`config.mk`:
```
export PLATFORM = ihp-sg13g2
export DESIGN_NAME = module_mem
export DESIGN_NICKNAME = d
export VERILOG_FILES = /design/src/rtl/module_mem_pkg.sv /design/src/rtl/module_mem_wb.sv /design/src/rtl/module_mem.sv
export SDC_FILE = /design/constraint.sdc
export NUM_CORES = 1
export LEC_CHECK = 0
export BUFFER_PORTS_ARGS = -buffer_cell sg13g2_buf_2
export CORE_MARGIN = 17
export CORE_UTILIZATION = 53
export CTS_BUF_LIST = sg13g2_buf_8
export CTS_CLUSTER_DIAMETER = 50
export DETAILED_ROUTE_END_ITERATION = 12
export HOLD_SLACK_MARGIN = 0.1
export PLACE_DENSITY = 0.9
export RECOVER_POWER = 25
export SLEW_MARGIN = 15
export SYNTH_ARGS = -nofsm -noshare
export SYNTH_HDL_FRONTEND = slang
export SYNTH_SLANG_ARGS = --single-unit
```
`constraint.sdc`:
```
create_clock -name clock -period 1.82 [get_ports clock]
set_input_delay 0.091 -clock clock [delete_from_list [all_inputs] [get_ports clock]]
set_output_delay 0.091 -clock clock [all_outputs]
set_load 0.01 [all_outputs]
```
`src/rtl/module_mem_pkg.sv`:
```
// Shared widths, flag layout and FSM encodings for the memory-access stage.
package module_mem_pkg;

  localparam int DATA_BUS_W     = 64;
  localparam int REG_ADDR_BUS_W = 5;
  localparam int FLAG_BUS_W     = 4;
  localparam int FLAG_Z_IDX     = 2;

  typedef logic [DATA_BUS_W-1:0]     DataBus;
  typedef logic [REG_ADDR_BUS_W-1:0] RegAddrBus;
  typedef logic [FLAG_BUS_W-1:0]     FlagBus;

  typedef enum logic [1:0] {
    MEM_IDLE = 2'd0,
    MEM_BUSY = 2'd1,
    MEM_DONE = 2'd2
  } memState_e;

endpackage

```
`src/rtl/module_mem_wb.sv`:
```
// MEM/WB pipeline register; a stalled cycle injects a bubble by clearing RegWrite only.
module mem_wb #(
  parameter int DATA_W = 64,
  parameter int REG_AW = 5
) (
  input  logic              clock,
  input  logic              reset,
  input  logic              stall_i,
  input  logic [REG_AW-1:0] waddr_i,
  input  logic              RegWrite_i,
  input  logic              MemtoReg_i,
  input  logic [DATA_W-1:0] result_i,
  input  logic [DATA_W-1:0] rdata_i,
  output logic [REG_AW-1:0] wb_waddr_o,
  output logic              wb_RegWrite_o,
  output logic              wb_MemtoReg_o,
  output logic [DATA_W-1:0] wb_result_o,
  output logic [DATA_W-1:0] wb_rdata_o
);

  always_ff @(posedge clock or negedge reset) begin
    if (!reset) begin
      wb_waddr_o    <= '0;
      wb_RegWrite_o <= 1'b0;
      wb_MemtoReg_o <= 1'b0;
      wb_result_o   <= '0;
      wb_rdata_o    <= '0;
    end else if (stall_i) begin
      wb_RegWrite_o <= 1'b0;
    end else begin
      wb_waddr_o    <= waddr_i;
      wb_RegWrite_o <= RegWrite_i;
      wb_MemtoReg_o <= MemtoReg_i;
      wb_result_o   <= result_i;
      wb_rdata_o    <= rdata_i;
    end
  end

endmodule

```
`src/rtl/module_mem.sv`:
```
// Memory-access stage: multi-cycle data-memory handshake, branch resolution,
// front-end stall and the MEM/WB register with its forwarding value.
module module_mem
  import module_mem_pkg::*;
#(
  parameter int DATA_W = DATA_BUS_W,
  parameter int REG_AW = REG_ADDR_BUS_W,
  parameter int FLAG_W = FLAG_BUS_W
) (
  input  logic              clock,
  input  logic              reset,
  input  logic [FLAG_W-1:0] mem_flags_i,
  input  logic [DATA_W-1:0] mem_result_i,
  input  logic [DATA_W-1:0] mem_reg2_i,
  input  logic [REG_AW-1:0] mem_waddr_i,
  input  logic              mem_MemRead_i,
  input  logic              mem_MemWrite_i,
  input  logic              mem_MemtoReg_i,
  input  logic              mem_RegWrite_i,
  input  logic [DATA_W-1:0] mem_add_i,
  input  logic              mem_isZeroBranch_i,
  input  logic              mem_isUnconBranch_i,
  input  logic              mem_isNZBranch_i,
  output logic              dmem_req_o,
  output logic              dmem_we_o,
  output logic [DATA_W-1:0] dmem_addr_o,
  output logic [DATA_W-1:0] dmem_wdata_o,
  input  logic [DATA_W-1:0] dmem_rdata_i,
  input  logic              dmem_ack_i,
  output logic              mem_stall_o,
  output logic              mem_pcsrc_o,
  output logic [DATA_W-1:0] mem_target_o,
  output logic [DATA_W-1:0] f_ALURes_o,
  output logic [REG_AW-1:0] wb_waddr_o,
  output logic              wb_RegWrite_o,
  output logic              wb_MemtoReg_o,
  output logic [DATA_W-1:0] wb_result_o,
  output logic [DATA_W-1:0] wb_rdata_o,
  output logic [DATA_W-1:0] f_Out_o
);

  memState_e         state_q, state_d;
  logic [DATA_W-1:0] addr_q, addr_d;
  logic [DATA_W-1:0] wdata_q, wdata_d;
  logic              we_q, we_d;
  logic [DATA_W-1:0] rdata_q, rdata_d;

  logic              isAccess;
  logic              isLoad;
  logic              flagZ;
  logic              unusedFlags;
  logic [DATA_W-1:0] wbRdataIn;

  assign isAccess = mem_MemRead_i | mem_MemWrite_i;
  assign isLoad   = mem_MemRead_i & ~mem_MemWrite_i;
  assign flagZ    = mem_flags_i[FLAG_Z_IDX];
  assign unusedFlags = ^{mem_flags_i[FLAG_W-1:FLAG_Z_IDX+1], mem_flags_i[FLAG_Z_IDX-1:0]};

  always_ff @(posedge clock or negedge reset) begin
    if (!reset) begin
      state_q <= MEM_IDLE;
    end else begin
      state_q <= state_d;
    end
  end

  always_comb begin
    state_d = state_q;
    case (state_q)
      MEM_IDLE: if (isAccess) state_d = MEM_BUSY;
      MEM_BUSY: if (dmem_ack_i) state_d = MEM_DONE;
      MEM_DONE: state_d = MEM_IDLE;
      default:  state_d = MEM_IDLE;
    endcase
  end

  always_comb begin
    mem_stall_o = 1'b0;
    dmem_req_o  = 1'b0;
    case (state_q)
      MEM_IDLE: mem_stall_o = isAccess;
      MEM_BUSY: begin
        mem_stall_o = 1'b1;
        dmem_req_o  = 1'b1;
      end
      default: begin
        mem_stall_o = 1'b0;
        dmem_req_o  = 1'b0;
      end
    endcase
  end

  // Request fields are captured on entry so they stay stable for the whole BUSY window.
  always_comb begin
    addr_d  = addr_q;
    wdata_d = wdata_q;
    we_d    = we_q;
    rdata_d = rdata_q;
    if (state_q == MEM_IDLE && isAccess) begin
      addr_d  = mem_result_i;
      wdata_d = mem_reg2_i;
      we_d    = mem_MemWrite_i;
    end
    if (state_q == MEM_BUSY && dmem_ack_i && !we_q) begin
      rdata_d = dmem_rdata_i;
    end
  end

  always_ff @(posedge clock or negedge reset) begin
    if (!reset) begin
      addr_q  <= '0;
      wdata_q <= '0;
      we_q    <= 1'b0;
      rdata_q <= '0;
    end else begin
      addr_q  <= addr_d;
      wdata_q <= wdata_d;
      we_q    <= we_d;
      rdata_q <= rdata_d;
    end
  end

  assign dmem_addr_o  = addr_q;
  assign dmem_wdata_o = wdata_q;
  assign dmem_we_o    = we_q & (state_q == MEM_BUSY);

  assign mem_pcsrc_o  = ~mem_stall_o & (mem_isUnconBranch_i |
                                        (mem_isZeroBranch_i & flagZ) |
                                        (mem_isNZBranch_i & ~flagZ));
  assign mem_target_o = mem_add_i;
  assign f_ALURes_o   = mem_result_i;

  assign wbRdataIn = isLoad ? rdata_q : '0;

  mem_wb #(
    .DATA_W(DATA_W),
    .REG_AW(REG_AW)
  ) u_mem_wb (
    .clock        (clock),
    .reset        (reset),
    .stall_i      (mem_stall_o),
    .waddr_i      (mem_waddr_i),
    .RegWrite_i   (mem_RegWrite_i),
    .MemtoReg_i   (mem_MemtoReg_i),
    .result_i     (mem_result_i),
    .rdata_i      (wbRdataIn),
    .wb_waddr_o   (wb_waddr_o),
    .wb_RegWrite_o(wb_RegWrite_o),
    .wb_MemtoReg_o(wb_MemtoReg_o),
    .wb_result_o  (wb_result_o),
    .wb_rdata_o   (wb_rdata_o)
  );

  assign f_Out_o = wb_MemtoReg_o ? wb_rdata_o : wb_result_o;

endmodule

```
==> results.md, run 1 <==
* Status: finished clean
* First-pass GRT wire length at 113.0 mm
* Core Rows at 57
* Max Fclk at approximately 650 MHz
* R2R depth at 5
* Final #Nets at ~2100
* Final hold vios at 0
* TritonCTS clock tree: built
* Synthesized area at 0.02583 mm^2
* Classification of the worst-slack hold path: primary input to primary output
* Initial core utilization at a little over half
* Util after Layout at roughly three quarters
* Layout Cells excl Fill at approximately 1900
* Worst Path Buf+Inv at 3
* Initial antenna violation count at 0
* Final period utilization at 84.62%
* Worst Setup Path Type: flop to primary output
* Yosys cell types at 21
* Vias per cell at 6.426
* GRT Overall Usage at between 10% and 20%
* Top_reg_cell synth: dfrbpq_1
* Critical Path AT at 1.45 ns
* Synthesized Nets at between 1000 and 1500
* # setup viols final at 0
* Sequential area share after synthesis at a little over three fifths
* DRT iter0 DRCs at 1151
* Clock-pin slew on the worst setup and hold paths at approximately 0.030 ns
* Syn_area_per_cell at roughly 25 um^2
* Delay-heaviest family, CP: buffers and inverters
* Largest net degree at the start of global routing at 9
* Core area at 0.04747 mm^2
* Reg2Reg Setup Slack at between 0.4 and 0.5 ns
* Vias in the first global route at between 10000 and 15000
* Dpl cells at 1610
* Clock skew at approximately 0.015 ns
* Yosys Warn Count at 1
* GR Overflow Total at 0
* GR Util Metal4 at between 2 and 2.5%
* Area delta synth->final at 36.95%
* Routed wire length at between 80 and 90 mm
* Total of max-cap violations at 0
* Area share of the largest cell type after synthesis at between 60% and 70%
* CP endpoint kind: primary output
* Input/output buffers at 602
* CTS Sinks at 330
* # DRC at 0
* Post-DP HPWL at around 53 mm
* Reg2reg end: rdata_q[35]
* Chip Width at around 250 um
* Pre-CTS setup slack at approximately 0.19 ns
* Antenna Cells at 0
* Antenna-violating nets left at 0
* CTS HTree Levels at 3
* Leading area contributor after synthesis: dfrbpq_1
* GR peak layer: Metal2
* Delay of the slowest critical-path stage at 0.39 ns
* Metal3 Track Usage GR at between 20% and 30%
* Synth top area cells: dfrbpq_1 63%, mux2_1 23%, buf_1 3.8%, a21o_1 3.2%, nor2_1 1.8%
* Clock Path Buffers at 3
* CP max FO at 8
* Leak pwr at roughly 1200 nW
* Slew @ Worst Pin at ~0.34 ns
* Number of cells on the critical path at 4
* Post-route cell area at 0.03537 mm^2
* Setup repair after global routing missed its margin: no
* Share of layout cells above drive strength 1 at a little under two fifths
* TNS Setup at 0 ns
* Leading cell type by number of instances after synthesis: dfrbpq_1
* Gpl congestion at between 0.6 and 0.7
* Critical path launch point type: flop
* Critical Path End: f_Out_o[41]
* Placed cell areas at roughly 0.031 mm^2
* Metal2 Use GR at between 40% and 50%
* Max-slew headroom at 86.53%
* Final min period at between 1.5 and 2 ns
* Max-fanout violation count at 0
* Clk Latency, worst-skew pair at approximately 0.30 ns
* Reg-to-reg startpoint: state_q[0]
* Peak VDD IR at between 0.01 and 0.015 V
* Worst Setup SP: u_mem_wb.wb_MemtoReg_o
* Setup ws final at 0.2798 ns
* Flip-flop and latch count after synthesis at 330
* Root buffer cell: buf_8
* Via Count at around 12000
* Total power per unit cell area at 853.0 mW/mm^2
* I/O pin count at 734
* Cts bufs inserted at between 50 and 60
* Die area at 0.06490 mm^2
* Avg WL per Cell at approximately 43 um
* CP max stage cell: dfrbpq_1
* Cell count after synthesis at ~1000
* Pre-antenna DRT Iters at 5
* CP Cell Sequence: buf_8, buf_1, mux2_1, buf_2
* Vert. Die Dim at 254.8 um
* Top post-synthesis cells by count: 330 x dfrbpq_1, 322 x mux2_1, 135 x buf_1
* N_taps at 0
* Final Slew Violations at 0
* Worst Path Required at approximately 1.7 ns
## what timing repair did
action                                  CTS  global route
endpoints found under the setup margin    0             7
endpoints found under the hold margin   266             0
setup buffers                             0             4
hold buffers                            202             0
resized for setup                         0             0
## final cells by class
type                       count  area [um^2]
sequential                   330        16170
timing repair buffer         949         9965
inverter                      67        364.7
multi-input combinational    470         7354
clock buffer                  60         1415
fill                        1591        12100
clock inverter                13        107.1
## cell families after synthesis
kind of cell,synth area share (%)
DFF,62.59
muxes,22.93
buffers and inverters,8.908
and+or+nand+nor,2.199
AOI/OAI and AO/OA,3.372
## sequential cells by signal, summed over array words and instances, names as in the netlist
signal and cells:
u_mem_wb.wb_RegWrite_o 1, u_mem_wb.wb_rdata_o 64, dmem_wdata_o 64, state_q 2, u_mem_wb.wb_waddr_o 5, u_mem_wb.wb_MemtoReg_o 1, u_mem_wb.wb_result_o 64, dmem_addr_o 64
we_q 1, rdata_q 64
## report_power, final
part	internal [mW]	total [mW]	switching [mW]
combinational	5.24	9.64	4.40
clock	2.47	4.49	2.02
sequential	14.3	16.0	1.72
## how the worst min path moves through the flow
stage | from | end | slack [ns] | cells past startpoint
after floorplan | dmem_ack_i | state_q[0] | 0.17 | 1
after detailed placement | mem_add_i[13] | mem_target_o[13] | 0.18 | 0
after CTS | reset | dmem_addr_o[24] | 0.14 | 1
after global routing | mem_add_i[27] | mem_target_o[27] | 0.18 | 0
after global placement | mem_add_i[13] | mem_target_o[13] | 0.18 | 0
final | mem_add_i[32] | mem_target_o[32] | 0.18 | 0
## layout by cell type (no fill, tap or decap), types with 2 or more instances in the layout
cell type	count
dlygate4sd3_1	202
mux2_1	322
mux2_2	4
buf_4	8
nor2b_1	2
inv_8	2
o21ai_1	3
inv_1	72
dfrbpq_1	330
a21oi_1	2
inv_2	6
buf_1	125
buf_8	65
buf_2	609
a21o_1	65
nor2_1	66
## through the flow
stage	hold slack [ns]	power, mW
floorplan	0.1724	20.68
global placement	0.1820	24.32
detailed placement	0.1820	24.71
CTS	0.1360	29.37
global route	0.1821	31.08
finish	0.1820	30.17
## metal layers
metal / up-vias / wire (um)
Metal5: - / 54
Metal4: 5 / 5447
Metal3: 654 / 33080
Metal2: 6133 / 42090
Metal1: 5346 / -
No activity file was read; power rests on OpenSTA's default activity.
==> inputs of run 2 (changes only) <==
--- a/config.mk
+++ b/config.mk
@@ -5,14 +5,15 @@
 export SDC_FILE = /design/constraint.sdc
 export NUM_CORES = 1
 export LEC_CHECK = 0
+export ABC_AREA = 1
 export BUFFER_PORTS_ARGS = -buffer_cell sg13g2_buf_2
 export CORE_MARGIN = 17
-export CORE_UTILIZATION = 53
+export CORE_UTILIZATION = 50
 export CTS_BUF_LIST = sg13g2_buf_8
 export CTS_CLUSTER_DIAMETER = 50
 export DETAILED_ROUTE_END_ITERATION = 12
 export HOLD_SLACK_MARGIN = 0.1
-export PLACE_DENSITY = 0.9
+export PLACE_DENSITY = 0.83
 export RECOVER_POWER = 25
 export SLEW_MARGIN = 15
 export SYNTH_ARGS = -nofsm -noshare
==> constraint.sdc (replaced) <==
create_clock -name clock -period 1.5 [get_ports clock]
set_input_delay 0.075 -clock clock [delete_from_list [all_inputs] [get_ports clock]]
set_output_delay 0.075 -clock clock [all_outputs]
set_load 0.01 [all_outputs]
==> results.md, run 2 <==
* Area delta synth->final at 31.41%
* Reg area at 0.01617 mm^2 (about the same)
* Setup repair after global routing missed its margin: no
* Gpl congestion at 0.6363 (+1.0%)
* Final min period at roughly 1.4 ns
* DRT iter0 DRCs at 1325 (+15%)
* GR Overflow Total at 0 (unchanged)
* Root buffer cell: buf_8
* Cell count after synthesis at 1688 (+61%)
* Chip Width at 273.9 um (+7.5%)
* Yosys cell types at 20 (-4.8%)
* Delay of the slowest critical-path stage at 0.38 ns (about the same)
* Dpl cells at 2301 (+43%)
* Antenna-violating nets left at 0 (unchanged)
* Most frequent cells in the layout: 627 x buf_2, 462 x nand2_1, 329 x dfrbpq_1
* Pre-antenna DRT Iters at 5 (unchanged)
* Worst Path Required at 1.65 ns (-0.08 ns)
* Core Rows at 62 (+8.8%)
* Total power per unit cell area at 1018 mW/mm^2 (+19%)
* Max Fclk at about 690 MHz
* Sequential area share after synthesis at 56.19% (-6.4 points)
* Top post-synthesis cells by count: 462 x nand2_1, 330 x dfrbpq_1, 194 x inv_1, 194 x o21ai_1, 134 x nand3_1
* Fillers at 2354 (+48%)
* Seq pwr share at 51.3% (-1.8 points)
* Vias in the first global route at 15260 (+25%)
* Leading area contributor after synthesis: dfrbpq_1
* Total of max-cap violations at 0 (unchanged)
* Classification of the worst-slack hold path: primary input to primary output
* Leak pwr at 1516 nW (+32%)
* Share of layout cells above drive strength 1 at 28.10% (-8.7 points)
* Clock-pin slew on the worst setup and hold paths at 0.04 ns (about the same)
* CP max stage cell: dlygate4sd3_1
* CP max FO at 8 (unchanged)
* Yosys Warn Count at 1 (unchanged)
* GRT Overall Usage at 14.66% (-1.0 points)
* Max-fanout violation count at 0 (unchanged)
* Status: finished clean
* First-pass GRT wire length at 127.9 mm (+13%)
* # DRC at 0 (unchanged)
* Area share of the largest cell type after synthesis at 56.19% (-6.4 points)
* Synth top area cells: dfrbpq_1 56%, nand2_1 12%, o21ai_1 6.1%, nand3_1 4.2%, mux2_1 4.0%
* CTS HTree Levels at 3 (unchanged)
* Final period utilization at a little over nine tenths
* Leading cell type in the layout, fill and taps excluded: buf_2
* Final hold vios at 0 (unchanged)
* Top_reg_cell synth: dfrbpq_1
* Input/output buffers at 602 (unchanged)
* Clk Latency, worst-skew pair at 0.30 ns (about the same)
* Switching power at 11.85 mW (+46%)
* Leading cell type by number of instances after synthesis: nand2_1
* Synthesized Nets at 1963 (+49%)
* Syn_area_per_cell at 17.04 um^2 (-31%)
* Sw frac at 30.80% (+3.8 points)
* CP endpoint kind: flop
* Core area at 0.05613 mm^2 (+18%)
* Multi-input logic area at 0.008196 mm^2 (+11%)
* I/O pin count at 734 (unchanged)
* Vert. Die Dim at 273.9 um (+7.5%)
* Int Power at 26.63 mW (+21%)
* Largest net degree at the start of global routing at 9 (unchanged)
* Clock Path Buffers at 3 (unchanged)
* CP Cell Sequence: dlygate4sd3_1, buf_2, nor2_2, inv_2, nand2_2, buf_8, buf_1, buf_1, nand2_1, o21ai_1
* Synthesized area at 0.02877 mm^2 (+11%)
* Final Slew Violations at 0 (unchanged)
* Peak VDD IR at 0.02028 V (+95%)
* Initial antenna violation count at 0 (unchanged)
* CTS Sinks at 330 (unchanged)
* Avg WL per Cell at 34.17 um (-20%)
* Clock skew at 0.01245 ns (-0.002761 ns)
* Util after Layout at 67.35% (-7.2 points)
* Max-slew headroom at 85.55% (-0.98 points)
* Via Count at 15930 (+31%)
* Die area at 0.07500 mm^2 (+16%)
* Post-DP HPWL at 57.88 mm (+10%)
* Cell mode on critical path: buf_1
* Layout Cells excl Fill at 2580 (+37%)
* Post-CTS Setup Bufs at 0 (unchanged)
* Final #Nets at 2836 (+32%)
* Cts bufs inserted at 57 (+3.6%)
* TritonCTS clock tree: built
* Hold WS at 0.1500 ns (-0.03200 ns)
* Flip-flop and latch count after synthesis at 330 (unchanged)
* Antenna Cells at 0 (unchanged)
* Routed wire length at 88.15 mm (+9.3%)
* Critical path launch point type: primary input
* Combinational fraction of design power at 34.0% (+2.0 points)
* Initial core utilization at 51.25% (-3.2 points)
* Vias per cell at 6.173 (-3.9%)
* Critical Path AT at 1.60 ns (+0.15 ns)
* Clock Power Share at 14.7% (-0.2 points)
* Slew @ Worst Pin at 0.3623 ns (+0.02448 ns)
* # setup viols final at 0 (unchanged)
* N_taps at 0 (unchanged)
* Worst Setup Path Type: primary input to flop
* TNS Setup at 0 ns (unchanged)
[run 2: changes by cell type after synthesis, sizes merged, moves of 51 or more]
cell   before  now
nor2b       2   66
buf       179  230
nand2       0  464
inv        67  197
a21o       65    0
nand3       0  134
mux2      326   64
nor2       67    5
o21ai       3  194
[run 2: final timing paths]
path	start	to	slack, ns	cells after the start
worst min-delay path	mem_add_i[59]	mem_target_o[59]	0.15	0
worst min register to register	rdata_q[29]	rdata_q[29]	0.29	2
worst max-delay path	mem_MemWrite_i	dmem_wdata_o[25]	0.05	10
worst max register to register	state_q[1]	dmem_wdata_o[25]	0.13	7
min in group asynchronous	reset	rdata_q[24]	0.38	2
max in group asynchronous	reset	dmem_addr_o[1]	0.44	4
[run 2: power by group through the flow]
stage | Combinational, mW | Clock [mW] | Sequential (mW)
4_1_cts | 12.4 | 5.47 | 19.5
6_report | 13.1 | 5.64 | 19.7
3_5_place_dp | 12.0 | 0 | 19.6
3_3_place_gp | 11.5 | 0 | 19.5
5_1_grt | 14.0 | 5.93 | 20.0
2_1_floorplan | 7.14 | 0 | 19.6
[run 2: layout make-up]
cell class / count / share of cell area [%]
inverters: 197 / 2.860
flip-flops and latches: 330 / 42.77
clock inverters: 15 / 0.3215
multi-input cells: 931 / 21.68
clock buffers: 63 / 3.930
repair buffers: 1044 / 28.44
[run 2: cells by family (layout without fill, tap and decap cells)]
logic type,after synthesis,count (layout),share of synthesized area (%)
multiplexers,64,64,4.036
buffers and inverters,427,1319,15.32
flip-flops,330,330,56.19
AO/OA/AOI/OAI,197,197,6.231
AND/OR/NAND/NOR,670,670,18.22
[run 2: what timing repair did]
item,4_1_cts,5_1_grt
hold endpoints to repair,266,0
hold buffers,201,0
endpoints found under the setup margin,0,14
gates resized for setup,0,1
[run 2: per-stage QoR]
stage                     worst slack (ns)  cell area [um^2]  power, mW
after global placement              0.3654             32960      31.01
after detailed placement            0.1626             32970      31.58
after CTS                          0.03825             37860      37.38
final                              0.05216             37810      38.49
after global routing              0.005804             37810      39.97
after floorplan                     0.6732             28770      26.75
[run 2: worst max-delay path: cells and delay by family]
kind	cells	cell delay [ns]
AOI/OAI and AO/OA	1	0.09
buffers and inverters	6	1.09
and+or+nand+nor	3	0.34
[run 2: layer usage]
layer,part of all wire (%),GRT usage (%),vias to the layer above,wire length [um]
Metal1,-,-,7193,-
Metal5,0.20,0,-,172
Metal4,8.2,1.361,16,7249
Metal2,50,37.71,7699,43970
Metal3,42,21.47,1018,36760
==> inputs of run 3 (changes only) <==
--- a/config.mk
+++ b/config.mk
@@ -8,12 +8,12 @@
 export ABC_AREA = 1
 export BUFFER_PORTS_ARGS = -buffer_cell sg13g2_buf_2
 export CORE_MARGIN = 17
-export CORE_UTILIZATION = 50
+export CORE_UTILIZATION = 46
 export CTS_BUF_LIST = sg13g2_buf_8
 export CTS_CLUSTER_DIAMETER = 50
 export DETAILED_ROUTE_END_ITERATION = 12
 export HOLD_SLACK_MARGIN = 0.1
-export PLACE_DENSITY = 0.83
+export PLACE_DENSITY_LB_ADDON = 0.05
 export RECOVER_POWER = 25
 export SLEW_MARGIN = 15
 export SYNTH_ARGS = -nofsm -noshare
==> constraint.sdc (replaced) <==
create_clock -name clock -period 1.3 [get_ports clock]
set_input_delay 0.065 -clock clock [delete_from_list [all_inputs] [get_ports clock]]
set_output_delay 0.065 -clock clock [all_outputs]
set_load 0.01 [all_outputs]
==> results.md, run 3 (same netlist as run 2, synthesis figures left out) <==
* Status: finished clean
* Core area at 0.06133 mm^2 (+9.3%)
* Vias in the first global route at 14780 (-3.1%)
* CP endpoint kind: primary output
* Most frequent cells in the layout: 633 x buf_2, 462 x nand2_1, 329 x dfrbpq_1
* N_taps at 0 (unchanged)
* Hold WS at 0.1300 ns (-0.02000 ns)
* Clock-pin slew on the worst setup and hold paths at 0.03 ns (about the same)
* Max-slew headroom at 88.41% (+2.9 points)
* Chip Width at 284.1 um (+3.7%)
* Max-fanout violation count at 0 (unchanged)
* Pre-antenna DRT Iters at 4 (-1)
* Classification of the worst-slack hold path: primary input to primary output
* Gpl congestion at 0.6073 (-4.6%)
* Dpl cells at 2298 (-0.13%)
* I/O pin count at 734 (unchanged)
* Core Rows at 65 (+4.8%)
* Post-DP HPWL at 57.45 mm (-0.75%)
* Initial antenna violation count at 0 (unchanged)
* Share of layout cells above drive strength 1 at 28.40% (+0.30 points)
* Clk Latency, worst-skew pair at 0.29 ns (about the same)
* Antenna-violating nets left at 0 (unchanged)
* Max Fclk at 852.2 MHz
* Pre-CTS setup slack at 0.1561 ns (-0.006533 ns)
* # setup viols final at 0 (unchanged)
* Avg WL per Cell at 28.67 um (-16%)
* GR Overflow Total at 0 (unchanged)
* Setup ws final at 0.1266 ns (+0.07439 ns)
* CP max FO at 8 (unchanged)
* Total power per unit cell area at 1135 mW/mm^2 (+12%)
* Root buffer cell: buf_8
* CTS Sinks at 330 (unchanged)
* Metal3 routed wirelength at 35.61 mm (-3.1%)
* Leading cell type in the layout, fill and taps excluded: buf_2
* Total of max-cap violations at 0 (unchanged)
* Routed wire length at 74.20 mm (-16%)
* DRT iter0 DRCs at 628 (-53%)
* Placed cell areas at 0.03307 mm^2 (+0.31%)
* Worst Path Required at 1.24 ns (-0.41 ns)
* Largest net degree at the start of global routing at 9 (unchanged)
* Clock Path Buffers at 3 (unchanged)
* Post-route cell area at 0.03793 mm^2 (+0.32%)
* CTS HTree Levels at 3 (unchanged)
* Util after Layout at 61.84% (-5.5 points)
* Worst Setup Path Type: flop to primary output
* Final #Nets at 2836 (unchanged)
* Final Slew Violations at 0 (unchanged)
* Area delta synth->final at 31.83%
* GRT Overall Usage at 11.65% (-3.0 points)
* Total power at 43.06 mW (+12%)
* TNS Setup at 0 ns (unchanged)
* Antenna Cells at 0 (unchanged)
* Leak pwr at 1750 nW (+15%)
* Slew @ Worst Pin at 0.2905 ns (-0.07179 ns)
* DRT Metal2 WL at 37.14 mm (-16%)
* First-pass GRT wire length at 109.7 mm (-14%)
* Peak VDD IR at 0.02906 V (+43%)
* Layout Cells excl Fill at 2588 (+0.31%)
* Critical Path AT at 1.11 ns (-0.49 ns)
* Via Count at 13740 (-14%)
* # DRC at 0 (unchanged)
* Critical path launch point type: flop
* Final period utilization at about 90%
* TritonCTS clock tree: built
* Cts bufs inserted at 57 (unchanged)
* Die area at 0.08070 mm^2 (+7.6%)
* Final min period at between 1 and 1.5 ns
* Setup repair after global routing missed its margin: no
* DR WL Metal4 at 1.442 mm (-80%)
* Initial core utilization at 46.91% (-4.3 points)
* Vias per cell at 5.307 (-14%)
* Final hold vios at 0 (unchanged)
* Clock skew at 0.01051 ns (-0.001939 ns)
* Input/output buffers at 602 (unchanged)
* Vert. Die Dim at 284.1 um (+3.7%)
-- run 3: final timing paths --
kind	depth (start not counted)	end	slack, ns	start
min in group asynchronous	2	rdata_q[46]	0.35	reset
max	4	f_Out_o[4]	0.13	u_mem_wb.wb_MemtoReg_o
max in group asynchronous	4	dmem_wdata_o[44]	0.27	reset
max reg2reg	7	rdata_q[14]	0.15	state_q[0]
min reg2reg	2	rdata_q[43]	0.29	rdata_q[43]
min	0	mem_target_o[51]	0.13	mem_add_i[51]
-- run 3: final cells by class --
type / count / area, um^2
sequential: 330 / 16170
inverter: 197 / 1085
timing repair buffer: 1044 / 10810
multi-input combinational: 931 / 8196
clock buffer: 65 / 1533
clock inverter: 21 / 130.6
fill: 3195 / 23400
-- run 3: critical path, stage by stage, from the launching register on --
cell      delay [ns]
dfrbpq_2        0.24
buf_2           0.16
buf_4           0.16
mux2_1          0.18
buf_2           0.09
-- run 3: repair_timing --
item,4_1_cts,5_1_grt
setup buffers,0,3
pin swaps,0,2
hold buffers,201,0
resized for setup,5,6
hold endpoints to repair,266,0
endpoints found under the setup margin,45,15
-- run 3: power by group --
| group | switching, mW | internal (mW) |
|---|---|---|
| Clock | 2.69 | 3.74 |
| Combinational | 7.33 | 6.78 |
| Sequential | 2.18 | 20.3 |
-- run 3: routing by layer --
layer   up-vias  global-route usage (%)  share of wire, %
Metal5        -                       0            0.0067
Metal4        2                  0.3718               1.9
Metal3      207                   20.13                48
Metal2     6325                   26.74                50
Metal1     7201                       -                 -
